## config.mk

```make
export PLATFORM = asap7
export DESIGN_NAME = bitrev_stream_buffer
export DESIGN_NICKNAME = d
export VERILOG_FILES = /design/src/rtl/bitrev_stream_buffer.sv
export SDC_FILE = /design/constraint.sdc
export NUM_CORES = 1
export LEC_CHECK = 0
export BUFFER_PORTS_ARGS = -buffer_cell BUFx3_ASAP7_75t_R
export CAP_MARGIN = 40
export CELL_PAD_IN_SITES_DETAIL_PLACEMENT = 1
export CELL_PAD_IN_SITES_GLOBAL_PLACEMENT = 2
export CORE_MARGIN = 1
export CORE_UTILIZATION = 42
export CORNER = BC
export DETAILED_ROUTE_END_ITERATION = 7
export PLACE_DENSITY_LB_ADDON = 0.1
export SKIP_LAST_GASP = 1
export SYNTH_ARGS = -nofsm -noshare
export SYNTH_HDL_FRONTEND = slang
export SYNTH_SLANG_ARGS = --single-unit
```

## constraint.sdc

```tcl
# times in ps, capacitances in fF
create_clock -name clk -period 225 [get_ports clk]
set_input_delay 45 -clock clk [delete_from_list [all_inputs] [get_ports clk]]
set_output_delay 45 -clock clk [all_outputs]
set_load 3 [all_outputs]
```

## src/rtl/bitrev_stream_buffer.sv

```systemverilog
// Ping-pong frame buffer: accepts samples in natural order and replays each frame in
// bit-reversed index order. Optional per-frame natural-order bypass under BITREV_BYPASS_EN.
module bitrev_stream_buffer #(
  parameter int SAMPLES = 8,
  parameter int WIDTH   = 16,
  localparam int IDX    = $clog2(SAMPLES)
) (
`ifdef BITREV_BYPASS_EN
  input  logic             bypass,
`endif
  input  logic             clk,
  input  logic             rst_n,
  input  logic             in_valid,
  output logic             in_ready,
  input  logic [WIDTH-1:0] in_data,
  input  logic             in_last,
  output logic             out_valid,
  input  logic             out_ready,
  output logic [WIDTH-1:0] out_data,
  output logic [IDX-1:0]   out_index,
  output logic             out_last,
  output logic             frame_err
);

  localparam logic [IDX-1:0] LAST_IDX = IDX'(SAMPLES - 1);

  logic [WIDTH-1:0] mem [0:2*SAMPLES-1];

  logic           wr_bank_reg;
  logic           rd_bank_reg;
  logic [IDX-1:0] wr_cnt_reg;
  logic [IDX-1:0] rd_cnt_reg;
  logic [1:0]     full_reg;
  logic [1:0]     full_next;

  logic           in_fire;
  logic           wr_wrap;
  logic           load;
  logic           rd_wrap;
  logic [IDX-1:0] rev_cnt;
  logic [IDX-1:0] rd_addr;

  assign in_ready = !full_reg[wr_bank_reg];
  assign in_fire  = in_valid && in_ready;
  assign wr_wrap  = in_fire && (wr_cnt_reg == LAST_IDX);
  assign load     = full_reg[rd_bank_reg] && (!out_valid || out_ready);
  assign rd_wrap  = load && (rd_cnt_reg == LAST_IDX);

  generate
    for (genvar gi = 0; gi < IDX; gi++) begin : g_rev
      assign rev_cnt[gi] = rd_cnt_reg[IDX-1-gi];
    end
  endgenerate

`ifdef BITREV_BYPASS_EN
  logic [1:0] bypass_reg;

  assign rd_addr = bypass_reg[rd_bank_reg] ? rd_cnt_reg : rev_cnt;

  // The bypass choice is captured with the first sample so it applies to the whole frame.
  always_ff @(posedge clk or negedge rst_n) begin
    if (!rst_n) begin
      bypass_reg <= '0;
    end else if (in_fire && (wr_cnt_reg == '0)) begin
      bypass_reg[wr_bank_reg] <= bypass;
    end
  end
`else
  assign rd_addr = rev_cnt;
`endif

  // Fill and drain always target different banks, so both updates can land on one edge.
  always_comb begin
    full_next = full_reg;
    if (wr_wrap) full_next[wr_bank_reg] = 1'b1;
    if (rd_wrap) full_next[rd_bank_reg] = 1'b0;
  end

  always_ff @(posedge clk) begin
    if (in_fire) begin
      mem[{wr_bank_reg, wr_cnt_reg}] <= in_data;
    end
  end

  always_ff @(posedge clk or negedge rst_n) begin
    if (!rst_n) begin
      wr_bank_reg <= 1'b0;
      wr_cnt_reg  <= '0;
      frame_err   <= 1'b0;
    end else if (in_fire) begin
      if (wr_wrap) begin
        wr_cnt_reg  <= '0;
        wr_bank_reg <= !wr_bank_reg;
      end else begin
        wr_cnt_reg  <= wr_cnt_reg + 1'b1;
      end
      // in_last is only cross-checked; the count alone defines frame boundaries.
      if (in_last != (wr_cnt_reg == LAST_IDX)) begin
        frame_err <= 1'b1;
      end
    end
  end

  always_ff @(posedge clk or negedge rst_n) begin
    if (!rst_n) begin
      full_reg    <= '0;
      rd_bank_reg <= 1'b0;
      rd_cnt_reg  <= '0;
      out_valid   <= 1'b0;
      out_last    <= 1'b0;
      out_data    <= '0;
      out_index   <= '0;
    end else begin
      full_reg <= full_next;
      if (load) begin
        out_data  <= mem[{rd_bank_reg, rd_addr}];
        out_index <= rd_cnt_reg;
        out_last  <= (rd_cnt_reg == LAST_IDX);
        out_valid <= 1'b1;
        if (rd_wrap) begin
          rd_cnt_reg  <= '0;
          rd_bank_reg <= !rd_bank_reg;
        end else begin
          rd_cnt_reg  <= rd_cnt_reg + 1'b1;
        end
      end else if (out_valid && out_ready) begin
        out_valid <= 1'b0;
      end
    end
  end

endmodule

```

==> results of run 1 <==
## where the power goes
part | total [mW] | switching (mW) | internal [mW]
combinational | 4.99 | 2.27 | 2.71
sequential | 4.44 | 0.667 | 3.77
clock | 1.61 | 0.713 | 0.899
## how the worst min path moves through the flow
stage	slack (ps)	endpoint	cells after the start
after floorplan	28	frame_err	0
after global placement	38	out_last	1
after detailed placement	38	out_last	1
after CTS	0.2	mem[0][12]	2
after global routing	0.2	mem[2][11]	2
final	5	mem[2][11]	2
## metal layers
metal  vias up  GRT usage, %
M3         468          20.5
M6           0             0
M5           0          2.03
M4          77          1.65
M2        7275          25.3
M1        4873             -
M7           -             0
## layout by cell type, fill, tap and decap left out, drive strengths merged
| master | synthesis | routed |
|---|---|---|
| AO21 | 286 | 286 |
| DFFHQN | 256 | 256 |
| BUF | 120 | 197 |
| NOR2 | 162 | 162 |
| NAND2 | 113 | 113 |
| AND2 | 98 | 98 |
| OA21 | 85 | 85 |
| INV | 68 | 70 |
| OA211 | 42 | 42 |
| DFFASRHQN | 32 | 32 |
| TIEHI | 1 | 32 |
| AND3 | 28 | 28 |
| OR3 | 17 | 17 |
| AOI22 | 16 | 16 |
| AND4 | 14 | 14 |
| AO22 | 11 | 11 |
| AOI221 | 11 | 11 |
| OR2 | 11 | 11 |
| AO221 | 11 | 11 |
| XNOR2 | 6 | 6 |
| AOI211 | 5 | 5 |
| AO32 | 5 | 5 |
| OR4 | 2 | 2 |
| AOI21 | 2 | 2 |
| OAI21 | 2 | 2 |
| OA22 | 1 | 1 |
| XOR2 | 1 | 1 |
## cell families after synthesis
| logic type | Yosys count |
|---|---|
| AO/OA/AOI/OAI | 477 |
| XOR/XNOR | 7 |
| flip-flops | 288 |
| AND/OR/NAND/NOR | 445 |
| other | 1 |
| buffers and inverters | 188 |
## metrics by stage
step / instance area [µm²] / util, % / TNS, ps / setup slack (ps)
after floorplan: 191 / - / 0 / 31.7
after global placement: 195 / 43.8 / 0 / 13.9
after detailed placement: 195 / 43.8 / 0 / 13.3
after CTS: 206 / 46.1 / -2.05 / -2.05
after global routing: 206 / 46.3 / -8.18 / -8.18
final: 206 / 46.3 / -2.91 / -2.39
## area by class of cell
cell class	count	area [µm²]	share of cell area [%]
multi-input combinational	929	89.4	43.3
sequential	288	86.8	42.1
timing repair buffer	136	12.7	6.15
clock buffer	61	8.41	4.08
tap	156	4.55	2.20
inverter	68	3.00	1.46
tie	32	1.40	0.678
clock inverter	2	0.146	0.0707
## timing repair
| action | 4_1_cts | 5_1_grt |
|---|---|---|
| gates resized for setup | 2 | 2 |
| hold endpoints to repair | 178 | 5 |
| hold buffers | 18 | 3 |
| endpoints found under the setup margin | 1 | 9 |
| pin swaps | 1 | 2 |
| setup buffers | 4 | 6 |
==> impl_metrics.json, run 1 <==
{
  "outcome": "finished with violations",
  "failed_checks": "negative setup slack",
  "synth.avg_cell_area_um2": 0.135,
  "setup_viol": 2,
  "ys_ff_latch": 288,
  "grt_max_degree": 40,
  "synthArstFlopShare_pct": 11.1,
  "rows": 78,
  "hp-start": "in_data[11]",
  "first_pass_iters": 3,
  "antenna_left": 0,
  "htree_levels": 2,
  "grt_pass1_wl_mm": 6.80,
  "total_power_mw": 11.0,
  "die-width_um": 23.2,
  "cts_buffers": 36,
  "fmax_mhz": 4400,
  "worstPathMaxFanout": 39,
  "start_kind": "flop",
  "cp.arrival_ps": 284,
  "slew_violations": 0,
  "root_buffer": "BUFx4",
  "cp_top_family": "compound AO/OA/AOI/OAI gates",
  "slowest_delay_ps": 46,
  "synth_comb_area_leader": "compound AO/OA/AOI/OAI gates",
  "cts_max_path_buffers": 3,
  "start_util_pct": 42.5,
  "reg2reg_from": "rd_cnt_reg[2]",
  "coreArea_um2": 446,
  "finClkSkew_ps": 4.53,
  "drc": 0,
  "reg2reg_slack_ps": -2,
  "cts.reportedPaths.clkPinSlew_ps": 12,
  "boundaryPins": 44,
  "cap_violations": 0,
  "rsz0062_at_grt": "true",
  "crit_slowest_cell": "DFFASRHQNx1",
  "synth_top_area_share_pct": 39.4,
  "r2r_cells": 7,
  "cts_tree": "done",
  "period_share_pct": 101,
  "die_area_um2": 540,
  "slew_headroom_pct": 60.1,
  "grt_pass1_vias": 11684,
  "portBuffers": 43,
  "avgViaCountPerCell": 7.59,
  "gp_congestion": 0.553,
  "synth-simple-area-share_pct": 20.9,
  "routed_wl_mm": 4.54,
  "critPathBufInv": 2,
  "synth_area_um2": 190,
  "fillerInstances": 2770,
  "peakVddDrop_v": 0.0140,
  "synth_cell_types": 39,
  "die_y_um": 23.2,
  "largestRegisters": "mem x256, out_data x16",
  "yosysTopAreaCell": "DFFHQNx1",
  "synthAdderAreaFrac_pct": 0,
  "syn_inst": 1406,
  "synth.most_common_cell": "AO21x1",
  "fin_crit_ps": 227,
  "fin_nets": 1512,
  "cp-startpoint": "rd_cnt_reg[2]",
  "synth_warnings": 1,
  "criticalPathCategory": "reg -> reg",
  "grt_usage_pct": 10.2,
  "wl_m3_mm": 2.18,
  "leakage_nw": 124,
  "antenna_cells": 0,
  "setup_ws_ps": -2.39,
  "worst_hold_path_type": "in -> reg",
  "highest_layer": "M5",
  "largest_register_ffs": 256,
  "hpwl_mm": 2.93,
  "stdcell_count": 1672,
  "synth_xor_area_share_pct": 0.600,
  "placedCellCount": 1578,
  "wl_m2_mm": 2.03,
  "num_vias": 12693,
  "synthTopCellsByArea": "DFFHQNx1, AO21x1, NOR2x1",
  "first_iter_violations": 257,
  "cp.depth": 7,
  "drive_gt1_share_pct": 30.6,
  "path_cells": "BUFx6f -> BUFx6f -> AND2x2 -> AO21x1 -> AOI22x1 -> AO32x1 -> AO21x1",
  "insertion_delay_ps": 72,
  "syn2layout_area_growth_pct": 8.88,
  "regMostFlops": "mem",
  "synth_common_cells": "AO21x1, DFFHQNx1, NOR2x1",
  "synth_compound_area_share_pct": 25.6,
  "hold_viol": 0,
  "endpoint": "out_data[8]",
  "powerDensity_nw_per_um2": 53500,
  "avgRoutedWirePerCell_um": 2.71,
  "synthFlopType": "DFFHQNx1",
  "routed-wl-m4_um": 235,
  "holdWs_ps": 4.54,
  "grt_overflow": 0,
  "worst_setup_path_end_kind": "flop",
  "seq_area_frac_synth_pct": 45.8,
  "worst_pin_slew_ps": 128,
  "cts_sinks": 288,
  "required_ps": 282,
  "r2r-end": "out_data[8]"
}
Note: power is estimated with default switching activity, not from simulation.
==> run 2, diff against run 1 <==
- SETUP_SLACK_MARGIN: default -> 40.0
- TNS_END_PERCENT: default -> 30
==> run 2 against run 1 <==
  * The flow still finishes with violations (negative setup slack)
  * Wire length is 19% higher
  * Cell count increased by 4.8%
  * Critical path depth fell by 4
  * First-iteration DRC count is 1.9% higher
  * Clock skew increased by 0.69 ps
  * Critical path type is now reg -> out
  * Largest cell class unchanged
==> impl_metrics.json, run 2 (same netlist as run 1, synthesis figures left out) <==
{
  "start_util_pct": 42.5,
  "cts_tree": "done",
  "worst_pin_slew_ps": 138,
  "seqPwrFrac_pct": 37.4,
  "hold_viol": 0,
  "grt_pass1_vias": 12063,
  "htree_levels": 2,
  "syn2layout_area_growth_pct": 19.1,
  "total_power_mw": 12.1,
  "p_sw_share_pct": 33.4,
  "drc": 0,
  "grt_pass1_wl_mm": 7.29,
  "start_kind": "flop",
  "cap_violations": 0,
  "p_sw_mw": 4.04,
  "fmax_mhz": 4440,
  "worst_hold_path_type": "in -> reg",
  "power_frac_clock_pct": 13.7,
  "reg2reg_slack_ps": 10,
  "outcome": "finished with violations",
  "hp-start": "in_valid",
  "powerDensity_nw_per_um2": 53500,
  "cts_buffers": 37,
  "most-common-layout-cells": "AO21x1, DFFHQNx1, NOR2x1, BUFx3, NAND2x1",
  "setup_ws_ps": -0.426,
  "coreArea_um2": 446,
  "root_buffer": "BUFx4",
  "die_y_um": 23.2,
  "criticalPathCategory": "reg -> out",
  "num_vias": 13733,
  "rows": 78,
  "stdcell_count": 1752,
  "placedCellCount": 1573,
  "cts.reportedPaths.clkPinSlew_ps": 13,
  "routed_wl_mm": 5.42,
  "insertion_delay_ps": 74,
  "r2r-end": "mem[6][2]",
  "slew_headroom_pct": 57.0,
  "setup_tns_ps": -0.426,
  "fin_crit_ps": 225,
  "failed_checks": "negative setup slack",
  "die-width_um": 23.2,
  "required_ps": 180,
  "finClkSkew_ps": 5.22,
  "portBuffers": 43,
  "p_int_mw": 8.05,
  "antenna_left": 0,
  "first_iter_violations": 262,
  "boundaryPins": 44,
  "final_common_cell": "AO21x1",
  "hold_end": "wr_cnt_reg[2]",
  "cts_max_path_buffers": 3,
  "hpwl_mm": 2.85,
  "largestRegisters": "mem x256, out_data x16",
  "slew_violations": 0,
  "grt_max_degree": 33,
  "worst_setup_path_end_kind": "output port",
  "min_path_cells": 3,
  "leakage_nw": 146,
  "fin_nets": 1589,
  "period_share_pct": 100,
  "reg2reg_from": "full_reg[0]",
  "cts_sinks": 288,
  "setup_viol": 1,
  "die_area_um2": 540,
  "worstPathMaxFanout": 4,
  "avgViaCountPerCell": 7.84,
  "regMostFlops": "mem",
  "r2r_cells": 8,
  "grt_overflow": 0,
  "grt_usage_pct": 11.1,
  "antenna_cells": 0,
  "combPwrFrac_pct": 49.0,
  "gp_congestion": 0.546,
  "avgRoutedWirePerCell_um": 3.09,
  "first_pass_iters": 4,
  "cp.arrival_ps": 180,
  "drive_gt1_share_pct": 38.9,
  "rsz0062_at_grt": "true",
  "largest_register_ffs": 256,
  "postLayoutCoreUtil_pct": 50.6,
  "peakVddDrop_v": 0.0196
}
-- run 2: changes by cell type in the layout (fill, tap and decap cells not counted), sizes merged --
cell	change
AND3	+2
BUF	+75
AND2	+3
-- run 2: worst max path at each step --
stage                              from           end  slack (ps)  cells past startpoint
after global routing        full_reg[0]      in_ready          -9                      3
after floorplan           wr_cnt_reg[0]    mem[15][5]          33                      6
after detailed placement  rd_cnt_reg[2]  out_data[11]          22                      7
final                       full_reg[0]      in_ready        -0.4                      3
after CTS                   full_reg[0]      in_ready          -3                      3
after global placement    rd_cnt_reg[2]  out_data[12]          22                      7
-- run 2: routing by layer --
layer  wire [µm]  share of wire, %  vias up  global-route usage, %
M1             -                 -     5035                      -
M5            90               1.7        0                   2.13
M4           451               8.3       75                   2.26
M6             0                 0        0                      0
M2          2320                43     7979                   27.7
M3          2550                47      644                   22.0
M7             0                 0        -                      0
-- run 2: repair_timing --
item	4_1_cts	5_1_grt
pin swaps	30	31
hold buffers	21	1
endpoints found under the setup margin	234	263
cloned	22	17
setup buffers	30	21
resized for setup	112	128
endpoints found under the hold margin	219	2
-- run 2: cell type report --
class | instances | area (µm²)
Fill cell | 2848 | 220
Multi-Input combinational cell | 934 | 95.0
Sequential cell | 288 | 86.8
Timing Repair Buffer | 207 | 26.1
Clock buffer | 65 | 8.66
Tap cell | 156 | 4.55
Inverter | 68 | 3.11
Tie cell | 32 | 1.40
Clock inverter | 2 | 0.175
-- run 2: critical path, cell delays in order, from the launching register on --
cell         delay (ps)
DFFASRHQNx1          50
AND2x2               21
AO21x2               21
BUFx6f               14
-- run 2: power groups by stage --
stage / Combinational (mW) / Clock [mW] / Sequential, mW
4_1_cts: 5.56 / 1.67 / 4.45
6_report: 5.92 / 1.65 / 4.52
3_5_place_dp: 4.92 / 0 / 4.50
5_1_grt: 6.15 / 1.73 / 4.57
2_1_floorplan: 4.29 / 0 / 4.44
3_3_place_gp: 4.89 / 0 / 4.50
-- run 2: stage by stage --
step                cell area, µm²  setup slack, ps  hold slack, ps
floorplan                      191             33.5            28.1
global route                   226            -8.87            3.74
detailed placement             195             21.6            38.7
global placement               195             21.6            37.6
finish                         226           -0.426            9.02
CTS                            215            -3.25           0.134
==> run 3, diff against run 2 <==
- REMOVE_ABC_BUFFERS: default -> 1
- SKIP_LAST_GASP: 1 -> default
==> run 3 against run 2 <==
  * The run still ends with negative setup slack unresolved
  * Sequential share of layout area down 2.7 points
  * Critical path depth unchanged
  * Largest cell class unchanged
  * Non-clock buffer count is 32 higher
  * Highest routed layer unchanged
  * Hold slack gained 0.11 ps
  * Sequential power increased by 4.6%
  * Via count is 0.67% lower
  * Clock skew is 0.40 ps higher
  * Total power up 4.0%
==> impl_metrics.json, run 3 (same netlist as run 1, synthesis figures left out) <==
{
  "setup_tns_ps": -6.28,
  "grt_pass1_vias": 12223,
  "start_kind": "flop",
  "powerDensity_nw_per_um2": 51800,
  "fmax_mhz": 4320,
  "path_cells": "AND2x2 -> AO21x2 -> BUFx6f",
  "outcome": "finished with violations",
  "wl_m3_mm": 2.65,
  "stdcell_count": 1779,
  "hpwl_mm": 2.76,
  "cap_violations": 0,
  "failed_checks": "negative setup slack",
  "gp_congestion": 0.549,
  "worst_hold_path_type": "in -> reg",
  "routed_wl_mm": 5.26,
  "root_buffer": "BUFx4",
  "syn2layout_area_growth_pct": 28.0,
  "setup_ws_ps": -6.28,
  "slew_violations": 0,
  "rsz0062_at_grt": "true",
  "reg2reg_slack_ps": 4,
  "slew_headroom_pct": 58.6,
  "routed-wl-m4_um": 402,
  "cts_tree": "done",
  "setup_viol": 1,
  "die-width_um": 23.2,
  "most-common-layout-cells": "AO21x1, DFFHQNx1, NOR2x2, BUFx3, OA21x2",
  "die_y_um": 23.2,
  "regMostFlops": "mem",
  "start_util_pct": 42.5,
  "antenna_left": 0,
  "hp-start": "in_data[15]",
  "grt_overflow": 0,
  "fin_crit_ps": 231,
  "coreArea_um2": 446,
  "crit_slowest_cell": "DFFASRHQNx1",
  "boundaryPins": 44,
  "drc": 0,
  "num_vias": 13641,
  "reg2reg_from": "wr_bank_reg",
  "cts.reportedPaths.clkPinSlew_ps": 12,
  "worstPathMaxFanout": 4,
  "criticalPathCategory": "reg -> out",
  "period_share_pct": 103,
  "placedCellCount": 1584,
  "r2r-end": "mem[10][8]",
  "worst_setup_path_end_kind": "output port",
  "leakage_nw": 170,
  "worst_pin_slew_ps": 132,
  "final_common_cell": "AO21x1",
  "peakVddDrop_v": 0.0153,
  "critPathBufInv": 1,
  "fin_nets": 1620,
  "antenna_cells": 0,
  "hold_viol": 0,
  "cp.arrival_ps": 186,
  "insertion_delay_ps": 74,
  "finClkSkew_ps": 5.62,
  "slowest_delay_ps": 51,
  "rows": 78,
  "die_area_um2": 540,
  "largestRegisters": "mem x256, out_data x16",
  "avgViaCountPerCell": 7.67,
  "grt_max_degree": 33,
  "min_path_cells": 3,
  "drive_gt1_share_pct": 49.2,
  "required_ps": 180,
  "fillerInstances": 2787,
  "cts_buffers": 36,
  "r2r_cells": 9,
  "grt_usage_pct": 10.9,
  "wl_m2_mm": 2.11,
  "first_iter_violations": 224,
  "cp_top_family": "flip-flops",
  "cts_max_path_buffers": 3,
  "largest_register_ffs": 256,
  "avgRoutedWirePerCell_um": 2.95,
  "hold_end": "mem[15][15]",
  "first_pass_iters": 4,
  "grt_pass1_wl_mm": 7.18,
  "htree_levels": 2,
  "portBuffers": 43,
  "cts_sinks": 288
}
run 3: area by class of cell:
type	count	area (µm²)	share of cell area, %
clock buffers	59	8.46	3.49
clock inverters	3	0.219	0.0902
inverters	68	3.11	1.28
multi-input cells	934	105	43.2
flip-flops and latches	288	86.8	35.8
well taps	156	4.55	1.88
tie cells	32	1.40	0.577
repair buffers	239	33.2	13.7
run 3: timing repair:
action,CTS,global route
endpoints found under the hold margin,270,2
setup endpoints to repair,226,281
pin swaps,90,128
resized for setup,213,248
hold buffers,22,2
gates cloned,20,15
setup buffers,28,46
run 3: worst max path at each step:
stage             startpoint  cells past startpoint          end  slack [ps]
6_report         wr_bank_reg                      3     in_ready          -6
5_1_grt          wr_bank_reg                      3     in_ready         -16
4_1_cts          wr_bank_reg                      3     in_ready          -7
3_5_place_dp     wr_bank_reg                      5    mem[9][5]          17
3_3_place_gp   rd_cnt_reg[2]                      7  out_data[4]          20
2_1_floorplan  rd_cnt_reg[2]                      5  out_data[4]        -448
run 3: layer usage:
metal / up-vias / share of wire [%] / track usage, %
M5: 0 / 1.8 / 1.88
M3: 605 / 50 / 22.6
M4: 96 / 7.6 / 2.32
M2: 7844 / 40 / 25.9
M7: - / 0 / 0
M6: 0 / 0 / 0
M1: 5096 / - / -
run 3: tightest hold or removal path: stages:
cell    delay, ps
BUFx2          11
BUFx3          19
OA21x2         20
run 3: metrics by stage:
| stage | utilization, % | total power, mW | hold WS, ps | area, µm² | setup slack, ps |
|---|---|---|---|---|---|
| 3_5_place_dp | 44.0 | 9.41 | 37.7 | 196 | 17.0 |
| 6_report | 54.4 | 12.6 | 9.13 | 243 | -6.28 |
| 5_1_grt | 54.4 | 13.0 | 3.05 | 243 | -15.9 |
| 4_1_cts | 50.0 | 11.9 | 0.125 | 223 | -6.59 |
| 2_1_floorplan | - | 8.19 | 28.1 | 180 | -448 |
| 3_3_place_gp | 44.0 | 9.39 | 37.3 | 196 | 20.5 |
run 3: report_power, final:
group | total, mW | switching (mW) | internal [mW]
sequential | 4.73 | 0.954 | 3.78
clock | 1.65 | 0.727 | 0.919
combinational | 6.19 | 2.61 | 3.58
